This design was run with a modified .lib file in place of the original IHP SG13G2 PDK's. Gate delays, capacitances and power were changed (see the excerpt below), so these are not the results of the original IHP SG13G2. The PDK's .lef, .gds and wire RC files are unchanged.

$ cat config.mk
export PLATFORM = ihp-sg13g2
export DESIGN_NAME = pipe_hazard_ctrl
export DESIGN_NICKNAME = d
export VERILOG_FILES = /design/src/rtl/pipe_hazard_ctrl.sv
export SDC_FILE = /design/constraint.sdc
export NUM_CORES = 1
export LEC_CHECK = 0
export BUFFER_PORTS_ARGS = -buffer_cell sg13g2_buf_2
export CORE_AREA = 22 22 85 88
export DETAILED_ROUTE_END_ITERATION = 10
export DIE_AREA = 0 0 107 110
export LIB_FILES = /design/modified/sg13g2_stdcell_typ_1p20V_25C.lib
export PLACE_DENSITY = 0.72
export SETUP_SLACK_MARGIN = 0.5
export SLEW_MARGIN = 20
export SYNTH_ARGS = -nofsm -noshare
export SYNTH_HDL_FRONTEND = slang
export SYNTH_SLANG_ARGS = --single-unit
export TNS_END_PERCENT = 20
$ cat constraint.sdc
create_clock -name clk -period 2.5 [get_ports clk]
set_clock_uncertainty 0.2 [all_clocks]
set_input_delay 0.125 -clock clk [delete_from_list [all_inputs] [get_ports clk]]
set_output_delay 0.125 -clock clk [all_outputs]
set_load 0.01 [all_outputs]
$ cat src/rtl/pipe_hazard_ctrl.sv
// Stall/flush controller for the 5-stage pipeline: load-use interlock, taken-branch
// wrong-path flush, and start/ready sequencing of the multi-cycle mult/div unit.
module pipe_hazard_ctrl #(
  parameter int unsigned MD_TIMEOUT = 40,
  parameter int unsigned CNT_W      = 6
) (
  input  logic             clk,
  input  logic             clr_n,
  input  logic [4:0]       fd_rs1,
  input  logic [4:0]       fd_rs2,
  input  logic             fd_uses_rs2,
  input  logic [4:0]       dx_rd,
  input  logic             dx_is_load,
  input  logic             dx_is_md,
  input  logic             br_taken,
  input  logic             md_ready,
  output logic             pc_en,
  output logic             fd_en,
  output logic             dx_en,
  output logic             xm_en,
  output logic             mw_en,
  output logic             fd_flush,
  output logic             dx_flush,
  output logic             xm_flush,
  output logic             md_start,
  output logic             md_busy,
  output logic             md_timeout,
  output logic [CNT_W-1:0] md_cycles
);

  typedef enum logic {
    ST_IDLE    = 1'b0,
    ST_MD_BUSY = 1'b1
  } state_e;

  localparam logic [CNT_W-1:0] TIMEOUT_VAL = CNT_W'(MD_TIMEOUT);
  localparam logic [CNT_W-1:0] CNT_MAX     = '1;

  state_e           state_q, state_d;
  logic [CNT_W-1:0] cnt_q, cnt_d;
  logic [CNT_W-1:0] md_cycles_q, md_cycles_d;
  logic             md_timeout_q, md_timeout_d;

  logic load_use;
  logic md_release;

  // Register 0 is hard-wired, so a load targeting it can never create a hazard.
  assign load_use = dx_is_load && (dx_rd != 5'd0) &&
                    ((dx_rd == fd_rs1) || (fd_uses_rs2 && (dx_rd == fd_rs2)));

  // Ready and timeout both release; ready wins, so a coincident ready is not a timeout.
  assign md_release = md_ready || (cnt_q == TIMEOUT_VAL);

  // NOTE: sequential state uses non-blocking assignments so every register samples
  // the pre-edge values of the others, independent of statement order.
  always_ff @(posedge clk or negedge clr_n) begin
    if (!clr_n) begin
      state_q      <= ST_IDLE;
      cnt_q        <= '0;
      md_cycles_q  <= '0;
      md_timeout_q <= 1'b0;
    end else begin
      state_q      <= state_d;
      cnt_q        <= cnt_d;
      md_cycles_q  <= md_cycles_d;
      md_timeout_q <= md_timeout_d;
    end
  end

  // NOTE: every output of a combinational block gets a default first, so no path
  // through the case leaves a signal unassigned and no latch is inferred.
  always_comb begin
    state_d      = state_q;
    cnt_d        = cnt_q;
    md_cycles_d  = md_cycles_q;
    md_timeout_d = 1'b0;
    unique case (state_q)
      ST_IDLE: begin
        if (dx_is_md) begin
          state_d = ST_MD_BUSY;
          cnt_d   = CNT_W'(1);
        end
      end
      ST_MD_BUSY: begin
        cnt_d = (cnt_q == CNT_MAX) ? cnt_q : cnt_q + 1'b1;
        if (md_release) begin
          state_d      = ST_IDLE;
          md_cycles_d  = cnt_q;
          md_timeout_d = !md_ready;
        end
      end
      default: state_d = ST_IDLE;
    endcase
  end

  always_comb begin
    pc_en    = 1'b1;
    fd_en    = 1'b1;
    dx_en    = 1'b1;
    xm_en    = 1'b1;
    mw_en    = 1'b1;
    fd_flush = 1'b0;
    dx_flush = 1'b0;
    xm_flush = 1'b0;
    md_start = 1'b0;
    md_busy  = 1'b0;
    unique case (state_q)
      ST_IDLE: begin
        if (dx_is_md) begin
          md_start = 1'b1;
          pc_en    = 1'b0;
          fd_en    = 1'b0;
          dx_en    = 1'b0;
          xm_flush = 1'b1;
        end else if (br_taken) begin
          fd_flush = 1'b1;
          dx_flush = 1'b1;
        end else if (load_use) begin
          pc_en    = 1'b0;
          fd_en    = 1'b0;
          dx_flush = 1'b1;
        end
      end
      ST_MD_BUSY: begin
        // D/X holds the MD instruction, so branch and load-use are not considered here.
        md_busy = 1'b1;
        if (!md_release) begin
          pc_en    = 1'b0;
          fd_en    = 1'b0;
          dx_en    = 1'b0;
          xm_flush = 1'b1;
        end
      end
      default: ;
    endcase
  end

  assign md_timeout = md_timeout_q;
  assign md_cycles  = md_cycles_q;

endmodule
$ cat ihp-sg13g2_excerpts/config.mk
# Excerpt of ihp-sg13g2/config.mk
# The design's config.mk overrides what is set with ?=.
export DONT_USE_CELLS += \
sg13g2_lgcp_1 \
sg13g2_sighold \
sg13g2_slgcp_1 \
sg13g2_dfrbp_2
export IO_PLACER_V ?= Metal2
export IO_PLACER_H ?= Metal3
export MIN_ROUTING_LAYER    ?= Metal2
export MAX_ROUTING_LAYER    ?= Metal5
$ cat ihp-sg13g2_excerpts/tech.lef
# Excerpt of ihp-sg13g2/lef/sg13g2_tech.lef
LAYER Metal2
  TYPE ROUTING ;
  DIRECTION VERTICAL ;
  PITCH 0.48 ;
  WIDTH 0.20 ;
END Metal2
LAYER Metal3
  TYPE ROUTING ;
  DIRECTION HORIZONTAL ;
  PITCH 0.42 ;
  WIDTH 0.20 ;
END Metal3
LAYER Metal4
  TYPE ROUTING ;
  DIRECTION VERTICAL ;
  PITCH 0.48 ;
  WIDTH 0.20 ;
END Metal4
LAYER Metal5
  TYPE ROUTING ;
  DIRECTION HORIZONTAL ;
  PITCH 0.42 ;
  WIDTH 0.20 ;
END Metal5
# Excerpt of ihp-sg13g2/lef/sg13g2_stdcell.lef
SITE CoreSite
  CLASS CORE ;
  SIZE 0.48 BY 3.78 ;
END CoreSite
$ cat ihp-sg13g2_excerpts/setRC.tcl
# Excerpt of ihp-sg13g2/setRC.tcl
# kohm/um and pF/um, for estimates until the routed wires are extracted.
set_layer_rc -layer Metal2 -resistance 2.53519E-03 -capacitance 1.69121E-04
set_layer_rc -layer Metal3 -resistance 1.54329E-03 -capacitance 1.82832E-04
set_layer_rc -layer Metal4 -resistance 6.31424E-04 -capacitance 1.66454E-04
set_layer_rc -layer Metal5 -resistance 6.84051E-04 -capacitance 8.57431E-05
set_wire_rc -signal -resistance 2.07259E-03 -capacitance 1.73072E-04
set_wire_rc -clock -resistance 2.48603E-03 -capacitance 1.44812E-04
$ cat ihp-sg13g2_excerpts/modified/cells.lib
/* modified .lib (not the original values) */
/* Excerpt of the modified library that the flow read. It holds, for a selection of cell families,
   the type with the most total area after synthesis. It also covers part of the worst setup path
   after synthesis. Delay tables are given for some arcs of that path, cut to the rows and columns
   near its slews and loads. The other tables are samples, cut to their first index points. Other
   cells, attributes and tables are omitted. */
/* /design/modified/sg13g2_stdcell_typ_1p20V_25C.lib (modified) */
library (sg13g2_stdcell_typ_1p20V_25C) {
  delay_model : table_lookup;
  capacitive_load_unit (1,pf);
  leakage_power_unit : "1pW";
  time_unit : "1ns";
  voltage_unit : "1V";
  nom_voltage : 1.2;
  power_lut_template (POWER_7x7ds1) {
    variable_1 : input_transition_time;
    variable_2 : total_output_net_capacitance;
  }
  lu_table_template (TIMING_DELAY_7x7ds1) {
    variable_1 : input_net_transition;
    variable_2 : total_output_net_capacitance;
  }
  power_lut_template (passive_POWER_7x1ds1) {
    variable_1 : input_transition_time;
  }
  cell (sg13g2_a21oi_1) {
    area : 9.072;
    cell_leakage_power : 64.1071;
    pin (Y) {
      direction : "output";
      function : "!((A1*A2)+B1)";
      timing () {
        related_pin : "A2";
        timing_sense : negative_unate;
        timing_type : combinational;
        cell_rise (TIMING_DELAY_7x7ds1) {
          index_1 ("0.0186, 0.0966");
          index_2 ("0.001, 0.0234");
          values ( \
            "0.0719786, 0.244251", \
            "0.108893, 0.287724" \
          );
        }
      }
    }
    pin (A1) {
      direction : "input";
      capacitance : 0.00220016;
      rise_capacitance : 0.00217972;
      fall_capacitance : 0.0022206;
    }
    pin (A2) {
      direction : "input";
      capacitance : 0.00222613;
      rise_capacitance : 0.00225995;
      fall_capacitance : 0.00219231;
    }
    pin (B1) {
      direction : "input";
      capacitance : 0.00210115;
      rise_capacitance : 0.00215262;
      fall_capacitance : 0.00204969;
    }
  }
  cell (sg13g2_and3_1) {
    area : 12.7008;
    cell_leakage_power : 70.3978;
    pin (X) {
      direction : "output";
      function : "(A*B*C)";
      timing () {
        related_pin : "A";
        timing_sense : positive_unate;
        timing_type : combinational;
        cell_rise (TIMING_DELAY_7x7ds1) {
          index_1 ("0.0186, 0.0966");
          index_2 ("0.001, 0.0234, 0.039");
          values ( \
            "0.0845064, 0.155578, 0.196903", \
            "0.114398, 0.185949, 0.227545" \
          );
        }
      }
    }
    pin (A) {
      direction : "input";
      capacitance : 0.00261179;
      rise_capacitance : 0.00260446;
      fall_capacitance : 0.00261911;
    }
    pin (B) {
      direction : "input";
      capacitance : 0.00258984;
      rise_capacitance : 0.00263323;
      fall_capacitance : 0.00254646;
    }
    pin (C) {
      direction : "input";
      capacitance : 0.00259815;
      rise_capacitance : 0.00265391;
      fall_capacitance : 0.0025424;
    }
  }
  cell (sg13g2_buf_1) {
    area : 7.2576;
    cell_leakage_power : 51.849;
    pin (X) {
      direction : "output";
      function : "A";
      timing () {
        related_pin : "A";
        timing_sense : positive_unate;
        timing_type : combinational;
        cell_rise (TIMING_DELAY_7x7ds1) {
          index_1 ("0.0966, 0.174, 0.3294, 0.6408");
          index_2 ("0.001, 0.0234");
          values ( \
            "0.0829743, 0.149228", \
            "0.103788, 0.170779", \
            "0.132908, 0.202704", \
            "0.172056, 0.249008" \
          );
        }
      }
    }
    pin (A) {
      direction : "input";
      capacitance : 0.00226339;
      rise_capacitance : 0.00229273;
      fall_capacitance : 0.00223405;
    }
  }
  cell (sg13g2_dfrbpq_1) {
    area : 48.9888;
    cell_leakage_power : 326.73;
    pin (Q) {
      direction : "output";
      function : "IQ";
      timing () {
        related_pin : "CLK";
        timing_sense : non_unate;
        timing_type : rising_edge;
        cell_fall (TIMING_DELAY_7x7ds1) {
          index_1 ("0.0186, 0.0966");
          index_2 ("0.001, 0.0234");
          values ( \
            "0.26537, 0.359683", \
            "0.330058, 0.424587" \
          );
        }
      }
    }
    pin (CLK) {
      direction : "input";
      capacitance : 0.00227114;
      rise_capacitance : 0.00243487;
      fall_capacitance : 0.00208012;
      internal_power () {
        rise_power (passive_POWER_7x1ds1) {
          index_1 ("0.0186, 0.0966, 0.174");
          values ( \
            "0.0150236, 0.0144983, 0.0145342" \
          );
        }
      }
    }
    pin (D) {
      direction : "input";
      capacitance : 0.00116409;
      rise_capacitance : 0.00115581;
      fall_capacitance : 0.00117237;
    }
    pin (RESET_B) {
      direction : "input";
      capacitance : 0.00417106;
      rise_capacitance : 0.0041792;
      fall_capacitance : 0.00416427;
    }
    ff (IQ,IQN) {
      clear : "RESET_B'";
      clocked_on : "CLK";
      next_state : "D";
    }
  }
  cell (sg13g2_inv_1) {
    area : 5.4432;
    cell_leakage_power : 47.8824;
    pin (Y) {
      direction : "output";
      function : "!(A)";
      timing () {
        related_pin : "A";
        timing_sense : negative_unate;
        timing_type : combinational;
        cell_rise (TIMING_DELAY_7x7ds1) {
          index_1 ("0.0186, 0.0966, 0.174");
          index_2 ("0.001, 0.0234");
          values ( \
            "0.0277623, 0.114611", \
            "0.0537751, 0.171962", \
            "0.0667701, 0.217391" \
          );
        }
      }
    }
    pin (A) {
      direction : "input";
      capacitance : 0.0026954;
      rise_capacitance : 0.00274405;
      fall_capacitance : 0.00264677;
    }
  }
  cell (sg13g2_mux2_1) {
    area : 18.144;
    cell_leakage_power : 123.169;
    pin (X) {
      direction : "output";
      function : "(!S*A0)+(S*A1)";
      timing () {
        related_pin : "A0";
        timing_sense : positive_unate;
        timing_type : combinational;
        cell_rise (TIMING_DELAY_7x7ds1) {
          index_1 ("0.0186, 0.0966");
          index_2 ("0.001, 0.0234, 0.039");
          values ( \
            "0.0715415, 0.135491, 0.175688", \
            "0.103701, 0.167952, 0.208236" \
          );
        }
      }
    }
    pin (A0) {
      direction : "input";
      capacitance : 0.00225225;
      rise_capacitance : 0.00228664;
      fall_capacitance : 0.00221784;
    }
    pin (A1) {
      direction : "input";
      capacitance : 0.00233653;
      rise_capacitance : 0.00237079;
      fall_capacitance : 0.00230228;
    }
    pin (S) {
      direction : "input";
      capacitance : 0.00409075;
      rise_capacitance : 0.00412824;
      fall_capacitance : 0.00405326;
    }
  }
  cell (sg13g2_nand2_1) {
    area : 7.2576;
    cell_leakage_power : 47.1224;
    pin (Y) {
      direction : "output";
      function : "!(A*B)";
      timing () {
        related_pin : "A";
        timing_sense : negative_unate;
        timing_type : combinational;
        cell_rise (TIMING_DELAY_7x7ds1) {
          index_1 ("0.0186, 0.0966");
          index_2 ("0.001, 0.0234, 0.039");
          values ( \
            "0.039075, 0.1494, 0.223765", \
            "0.0751736, 0.222762, 0.299781" \
          );
        }
      }
    }
    pin (A) {
      direction : "input";
      capacitance : 0.00256848;
      rise_capacitance : 0.0026056;
      fall_capacitance : 0.00253136;
    }
    pin (B) {
      direction : "input";
      capacitance : 0.00265053;
      rise_capacitance : 0.00275547;
      fall_capacitance : 0.00254558;
    }
  }
  cell (sg13g2_nor2_1) {
    area : 7.2576;
    cell_leakage_power : 47.2664;
    pin (Y) {
      direction : "output";
      function : "!(A+B)";
    }
    pin (A) {
      direction : "input";
      capacitance : 0.00297987;
      rise_capacitance : 0.00295194;
      fall_capacitance : 0.0030078;
    }
    pin (B) {
      direction : "input";
      capacitance : 0.00286068;
      rise_capacitance : 0.00293291;
      fall_capacitance : 0.00278843;
    }
  }
  cell (sg13g2_nor2b_1) {
    area : 9.072;
    pin (Y) {
      direction : "output";
      function : "!(A+!B_N)";
      timing () {
        related_pin : "B_N";
        timing_sense : positive_unate;
        timing_type : combinational;
        cell_fall (TIMING_DELAY_7x7ds1) {
          index_1 ("0.0186, 0.0966");
          index_2 ("0.001, 0.0234, 0.039");
          values ( \
            "0.0548037, 0.105015, 0.137561", \
            "0.0858611, 0.13717, 0.169789" \
          );
        }
      }
    }
    pin (A) {
      direction : "input";
      capacitance : 0.00286501;
      rise_capacitance : 0.00293743;
      fall_capacitance : 0.00279259;
    }
    pin (B_N) {
      direction : "input";
      capacitance : 0.00222061;
      rise_capacitance : 0.00225021;
      fall_capacitance : 0.00219103;
    }
  }
  cell (sg13g2_o21ai_1) {
    area : 9.072;
    cell_leakage_power : 67.1192;
    pin (Y) {
      direction : "output";
      function : "!((A1+A2)*B1)";
      timing () {
        related_pin : "A2";
        timing_sense : negative_unate;
        timing_type : combinational;
        cell_fall (TIMING_DELAY_7x7ds1) {
          index_1 ("0.0966, 0.174");
          index_2 ("0.001, 0.0234");
          values ( \
            "0.0613143, 0.165366", \
            "0.0737659, 0.193699" \
          );
        }
      }
      internal_power () {
        related_pin : "B1";
        rise_power (POWER_7x7ds1) {
          index_1 ("0.0186, 0.0966, 0.174");
          index_2 ("0.001, 0.0234, 0.039");
          values ( \
            "0.00224398, 0.00292447, 0.00291437", \
            "0.00204077, 0.00261173, 0.00266336", \
            "0.00223724, 0.00242005, 0.00260073" \
          );
        }
      }
    }
    pin (A1) {
      direction : "input";
      capacitance : 0.00306811;
      rise_capacitance : 0.0031524;
      fall_capacitance : 0.00298382;
    }
    pin (A2) {
      direction : "input";
      capacitance : 0.00303995;
      rise_capacitance : 0.00321006;
      fall_capacitance : 0.00286983;
    }
    pin (B1) {
      direction : "input";
      capacitance : 0.00292076;
      rise_capacitance : 0.00300265;
      fall_capacitance : 0.00283887;
    }
  }
  cell (sg13g2_or2_2) {
    area : 10.8864;
    pin (X) {
      direction : "output";
      function : "(A+B)";
      timing () {
        related_pin : "B";
        timing_sense : positive_unate;
        timing_type : combinational;
        cell_fall (TIMING_DELAY_7x7ds1) {
          index_1 ("0.0966, 0.174");
          index_2 ("0.001, 0.0468, 0.078");
          values ( \
            "0.193127, 0.295568, 0.34476", \
            "0.22947, 0.33375, 0.383261" \
          );
        }
      }
    }
    pin (A) {
      direction : "input";
      capacitance : 0.00174382;
      rise_capacitance : 0.0017355;
      fall_capacitance : 0.00175215;
    }
    pin (B) {
      direction : "input";
      capacitance : 0.00162138;
      rise_capacitance : 0.00165858;
      fall_capacitance : 0.00158417;
    }
  }
  cell (sg13g2_or4_1) {
    area : 14.5152;
    cell_leakage_power : 57.0901;
    pin (X) {
      direction : "output";
      function : "(A+B+C+D)";
    }
    pin (A) {
      direction : "input";
      capacitance : 0.00183737;
      rise_capacitance : 0.00184672;
      fall_capacitance : 0.00182802;
    }
    pin (B) {
      direction : "input";
      capacitance : 0.00177298;
      rise_capacitance : 0.0017979;
      fall_capacitance : 0.00174806;
    }
    pin (C) {
      direction : "input";
      capacitance : 0.00174972;
      rise_capacitance : 0.00178591;
      fall_capacitance : 0.00171353;
    }
    pin (D) {
      direction : "input";
      capacitance : 0.00169143;
      rise_capacitance : 0.00176546;
      fall_capacitance : 0.00161739;
    }
  }
  cell (sg13g2_tiehi) {
    area : 7.2576;
    cell_leakage_power : 48.7755;
    pin (L_HI) {
      direction : "output";
      function : "1";
    }
  }
  cell (sg13g2_xor2_1) {
    area : 14.5152;
    cell_leakage_power : 103.498;
    pin (X) {
      direction : "output";
      function : "(A^B)";
      timing () {
        related_pin : "A";
        timing_sense : non_unate;
        timing_type : combinational;
        cell_rise (TIMING_DELAY_7x7ds1) {
          index_1 ("0.0186, 0.0966, 0.174");
          index_2 ("0.001, 0.0234, 0.039");
          values ( \
            "0.0775186, 0.25168, 0.370964", \
            "0.115288, 0.295372, 0.415044", \
            "0.138402, 0.332152, 0.452825" \
          );
        }
      }
      internal_power () {
        related_pin : "B";
        rise_power (POWER_7x7ds1) {
          index_1 ("0.0186, 0.0966");
          index_2 ("0.001, 0.0234, 0.039");
          values ( \
            "0.00816371, 0.00768268, 0.00743399", \
            "0.0073631, 0.00729933, 0.00713865" \
          );
        }
      }
    }
    pin (A) {
      direction : "input";
      capacitance : 0.00591763;
      rise_capacitance : 0.00598806;
      fall_capacitance : 0.00584719;
    }
    pin (B) {
      direction : "input";
      capacitance : 0.00528968;
      rise_capacitance : 0.00537327;
      fall_capacitance : 0.00520608;
    }
  }
}
# results with the modified .lib
* Yosys cells after proc, flatten, opt, wreduce, memory -nomap -nowiden
Cells that the tools add are included.
** Word-level totals
- Output and inout bits :: 17
- Flip-flop bits (word level) :: 14
- Bits of input ports :: 22
** Cells by class
- Eq/ne operators :: 6
- Reductions and logical operators :: 9
- Multiplexer cells :: 24
- Add/sub/neg operators :: 1
- Bitwise operators :: 1
** Operators by type and width (count)
- $mux 1 :: 18
- $eq 6x6->1 const B :: 2
- $mux 6 :: 2
- $pmux 6 s2 :: 1
- $eq 5x5->1 :: 2
- $add 6x1->6 const B :: 1
- $pmux 1 s2 :: 3
- $reduce_bool 5->1 :: 1
- $ne 2x2->1 const B :: 2
- $reduce_and 2->1 :: 2
- $logic_and 1x1->1 :: 3
- $logic_or 1x1->1 :: 2
- $logic_not 1->1 :: 1
- $not 1->1 :: 1

* Depth between registers and ports, before layout
- Word-level depth :: 8
- Mapped depth :: 7
- Gate-level depth less buffers :: 5

* Worst setup path before layout
No wires, ideal clock.
- Kind :: reg-to-output
- From :: register cnt_q[0]
- To :: output port pc_en
- Buffers on the path :: 2
- Data arrival time :: 1.230 ns
- Cell stages (with the launch flop) :: 8
- Required time :: 2.175 ns
- Setup slack :: 0.945 ns
- Cell sequence :: dfrbpq_1 -> or2_2 -> nor4_1 -> o21ai_1 -> buf_2 -> nor2b_1 -> a21oi_1 -> buf_1
** On the way
- Longest elaborated chain between the ends :: 4
** Ends and longest elaborated chain
- start: declaration :: RTL line 40 : logic [CNT_W-1:0] cnt_q, cnt_d;
- start signal: assignment :: RTL line 64 : cnt_q <= cnt_d;
- $eq 6x6->1 :: RTL line 52 : assign md_release = md_ready || (cnt_q == TIMEOUT_VAL);
- $logic_or 1x1->1 :: RTL line 52
- $mux 1
- $pmux 1 s2
- end: declaration :: RTL line 17 : output logic pc_en,
No other way between the ends.

* Worst setup path after layout
- From :: register cnt_q[1]
- To :: output port fd_en
** On the way
- Longest elaborated chain between the ends :: 4
** Ends and longest elaborated chain
- $eq 6x6->1 :: RTL line 52
- $logic_or 1x1->1 :: RTL line 52
- $mux 1 :: RTL line 127 : if (!md_release) begin
- $pmux 1 s2 :: RTL line 107 : unique case (state_q)
- end: declaration :: RTL line 18 : output logic fd_en,
No other way between the ends.

* Use of the excerpt's cells after synthesis
** Instances and area
- dfrbpq_1 :: count 14, area of all instances 685.8 um^2
- xor2_1 :: count 7, area of all instances 101.6 um^2
- o21ai_1 :: count 7, area of all instances 63.5 um^2
- a21oi_1 :: count 6, area of all instances 54.4 um^2
- mux2_1 :: count 3, area of all instances 54.4 um^2
- nor2_1 :: count 7, area of all instances 50.8 um^2
- nand2_1 :: count 4, area of all instances 29.0 um^2
- inv_1 :: count 5, area of all instances 27.2 um^2
- and3_1 :: count 2, area of all instances 25.4 um^2
- buf_1 :: count 3, area of all instances 21.8 um^2
- or4_1 :: count 1, area of all instances 14.5 um^2
- or2_2 :: count 1, area of all instances 10.9 um^2
- nor2b_1 :: count 1, area of all instances 9.1 um^2
- tiehi :: count 1, area of all instances 7.3 um^2
- types not in the excerpt (14) :: count 25, area of all instances 286.7 um^2
- total :: count 87, area of all instances 1442.4 um^2

* Worst setup path after synthesis, arc by arc
No wires, ideal clock.
** Launch
- Kind :: reg-to-output
- Clock arrival at the launching flip-flop :: 0.0000 ns
** Arc by arc
- dfrbpq_1 :: arc CLK to Q, edge in and out rise to fall, input slew 0.0000 ns, fanout 7, output load 0.0161 pF, cell delay 0.3135 ns, arrival at the output 0.3135 ns
- or2_2 :: arc B to X, edge in and out fall to fall, input slew 0.0994 ns, fanout 1, output load 0.0029 pF, cell delay 0.1987 ns, arrival at the output 0.5121 ns
- nor4_1 :: arc C to Y, edge in and out fall to rise, input slew 0.0441 ns, fanout 2, output load 0.0061 pF, cell delay 0.1552 ns, arrival at the output 0.6673 ns
- o21ai_1 :: arc A2 to Y, edge in and out rise to fall, input slew 0.1567 ns, fanout 1, output load 0.0026 pF, cell delay 0.0792 ns, arrival at the output 0.7465 ns
- buf_2 :: arc A to X, edge in and out fall to fall, input slew 0.0505 ns, fanout 10, output load 0.0320 pF, cell delay 0.1179 ns, arrival at the output 0.8644 ns
- nor2b_1 :: arc B_N to Y, edge in and out fall to fall, input slew 0.0611 ns, fanout 1, output load 0.0022 pF, cell delay 0.0744 ns, arrival at the output 0.9388 ns
- a21oi_1 :: arc A2 to Y, edge in and out fall to rise, input slew 0.0210 ns, fanout 2, output load 0.0123 pF, cell delay 0.1601 ns, arrival at the output 1.0989 ns
- buf_1 :: arc A to X, edge in and out rise to rise, input slew 0.1756 ns, fanout 1, output load 0.0100 pF, cell delay 0.1310 ns, arrival at the output 1.2299 ns
** At the end point
- Data arrival time :: 1.2299 ns
- Required time :: 2.1750 ns
- Setup slack :: 0.9451 ns

# results with the modified .lib
==> flow_summary.ini <==
[cells_and_area]
syn2layout_area_growth_pct = 25.9
drive_above_1_share_pct = 35.4
stdcell_count = 127
seqCellArea_sq_um = 689
nFillCells = 253
nNetsFinal = 151
num_antenna_cells = 0
multiInputGateArea_sq_um = 677

[routing]
drc = 0
route.vias.total = 712
vias_per_cell = 5.61
wl_um = 3320
wire_per_inst_um = 26.1
ant_nets = 0
drt-pass1-iter-count = 4
drt-initial-drc-count = 33

[global_routing]
grt_pass1_wl_um = 5030
grt_overflow = 0
global_route.usage.total_pct = 4.01
grt_antenna_before_repair = 0
grt_max_degree = 9
grt_pass1_vias = 745

[floorplanning]
die_area_sq_mm = 0.0118
nWellTaps = 0
die_w_um = 107
initial_core_util_pct = 35.7
dieHeight_um = 110
pin_count = 39
coreArea_sq_mm = 0.00404
rows = 17

[worst_setup_path]
startpoint_type = flop
reg2reg_from = cnt_q[1]
cp_top_family = simple AND/OR/NAND/NOR gates
cp.arrival_ns = 1.49
crit_path_max_fanout = 5
r2r-end = cnt_q[0]
cp.required_ns = 2.17
end_kind = output pin
reg2regPathDepth = 4
criticalPathCategory = flop to output pin
slowest_stage = dfrbpq_1
path_buf_inv = 1
ff2ff_setup_slack_ns = 0.80
slowest_delay_ns = 0.38
path_cells = or2_2, nor4_1, o21ai_1, nor2b_1, a21oi_1, buf_2

[clocking]
cts.path.max_buffers = 2
cts_root_buf = buf_2
clk_pin_slew_ns = 0.06
tritoncts = built
clock-sinks = 14
cts.htree.levels = 1
clk_latency_ns = 0.17
postCtsSetupBuffers = 0
cts_buffers = 3

[timing]
slew_viol_final = 0
fin_crit_sh_pct = 72.6
rsz0062_at_grt = false
tightest_slew_ns = 0.360
drv_fanout = 0
setup_viol = 0
max_freq_mhz = 551
finalCriticalPeriod_ns = 1.82
hold_violations = 0
relSlewSlack_pct = 85.6
fin_tns_setup_ns = 0

[job]
maxCapViolations = 0

[place]
hpwl_um = 2810
portBuffers = 36
gp_congestion = 0.622
dp.cells = 122

[run_status]
status = complete, no violations

[logic_synthesis]
synth-seq-cells = 14
netlist_area_sq_mm = 0.00144
yosysWarnings = 1
ys_seq_area_share_pct = 47.5
netlist_instances = 87
synth.avg_cell_area_sq_um = 16.6
yosysUniqueCellTypes = 28

[power]
p_leak_uw = 0.117
ir_drop_mv = 1.45
power_density_mw_per_mm2 = 405
totalPowerFinal_uw = 735

[hold_path]
timing.hold.worst.class = input port to asynchronous set/reset pin
## sequential cells by signal, summed over array words and instances, names as in the netlist
name,cells
cnt_q,6
md_cycles,6
state_q,1
md_timeout,1
## cell usage after synthesis, drive strengths merged
| library cell | number | share of area [%] |
|---|---|---|
| a21o | 3 | 2.6 |
| a21oi | 6 | 3.8 |
| a221oi | 1 | 1.0 |
| and2 | 2 | 1.3 |
| and3 | 3 | 2.6 |
| buf | 5 | 3.1 |
| dfrbpq | 14 | 48 |
| inv | 5 | 1.9 |
| mux2 | 4 | 5.2 |
| nand2 | 5 | 2.8 |
| nand2b | 1 | 0.63 |
| nand3 | 3 | 1.9 |
| nand4 | 1 | 0.75 |
| nor2 | 7 | 3.5 |
| nor2b | 1 | 0.63 |
| nor3 | 4 | 2.5 |
| nor4 | 2 | 1.5 |
| o21ai | 7 | 4.4 |
| or2 | 1 | 0.75 |
| or4 | 1 | 1.0 |
| tiehi | 1 | 0.50 |
| xnor2 | 3 | 3.0 |
| xor2 | 7 | 7.0 |
## layout make-up
class / count / area share [%]
Sequential cell: 14 / 38.0
Multi-Input combinational cell: 62 / 37.3
Timing Repair Buffer: 41 / 21.0
Clock buffer: 3 / 1.50
Inverter: 5 / 1.50
Tie cell: 2 / 0.799
## layer usage
layer | routed length, um | GRT usage [%]
Metal2 | 1550 | 9.19
Metal3 | 1700 | 7.04
Metal4 | 70 | 0
Metal5 | 0 | 0
## power by group
group          switching (uW)  internal [uW]  total, uW
clock network            36.5           19.0       55.5
registers                30.3            516        546
logic                    63.4           69.8        133
## cell usage in the layout, fill, tap and decap left out, drive strengths merged
master       count
and3             3
nor2b            1
nor2             7
nand2b           1
o21ai            7
or2              1
inv              5
a21o             3
nor3             4
mux2             4
a221oi           1
xnor2            3
xor2             7
or4              1
dfrbpq          14
tiehi            2
buf             42
and2             2
nand2            5
nand3            3
nand4            1
nor4             2
dlygate4sd3      2
a21oi            6
## timing repair
| action | in CTS | in global routing |
|---|---|---|
| endpoints found under the setup margin | 0 | 2 |
| resized for setup | 0 | 2 |
| hold buffers | 2 | 0 |
| endpoints found under the hold margin | 2 | 0 |
## how the worst max path moves through the flow
stage / cells past startpoint / end / slack [ns] / from
3_3_place_gp: 6 / md_cycles[5] / 0.84 / cnt_q[0]
6_report: 6 / fd_en / 0.68 / cnt_q[1]
2_1_floorplan: 7 / pc_en / 0.95 / cnt_q[0]
5_1_grt: 6 / fd_en / 0.50 / cnt_q[5]
4_1_cts: 6 / fd_en / 0.63 / cnt_q[0]
3_5_place_dp: 6 / md_cycles[5] / 0.79 / cnt_q[0]
## cell families (layout without fill, tap and decap cells)
group,after synthesis,after routing,synth area share (%)
xor gates and xnor gates,10,10,10.1
buffers and inverters,10,49,5.03
and+or+nand+nor,31,31,19.9
AOI/OAI and AO/OA,17,17,11.8
other,1,2,0.503
muxes,4,4,5.16
DFF,14,14,47.5
## metrics by stage
step / utilization (%) / hold slack, ns / setup WS (ns) / cell area, sq um
3_5_place_dp: 43.4 / 0.0895 / 0.794 / 1750
2_1_floorplan: - / 0.00410 / 0.945 / 1450
3_3_place_gp: 43.4 / 0.0860 / 0.845 / 1750
4_1_cts: 44.9 / 0.0646 / 0.631 / 1810
5_1_grt: 44.9 / 0.0667 / 0.502 / 1820
6_report: 44.9 / 0.0623 / 0.684 / 1820
No activity file was read; power rests on OpenSTA's default activity.
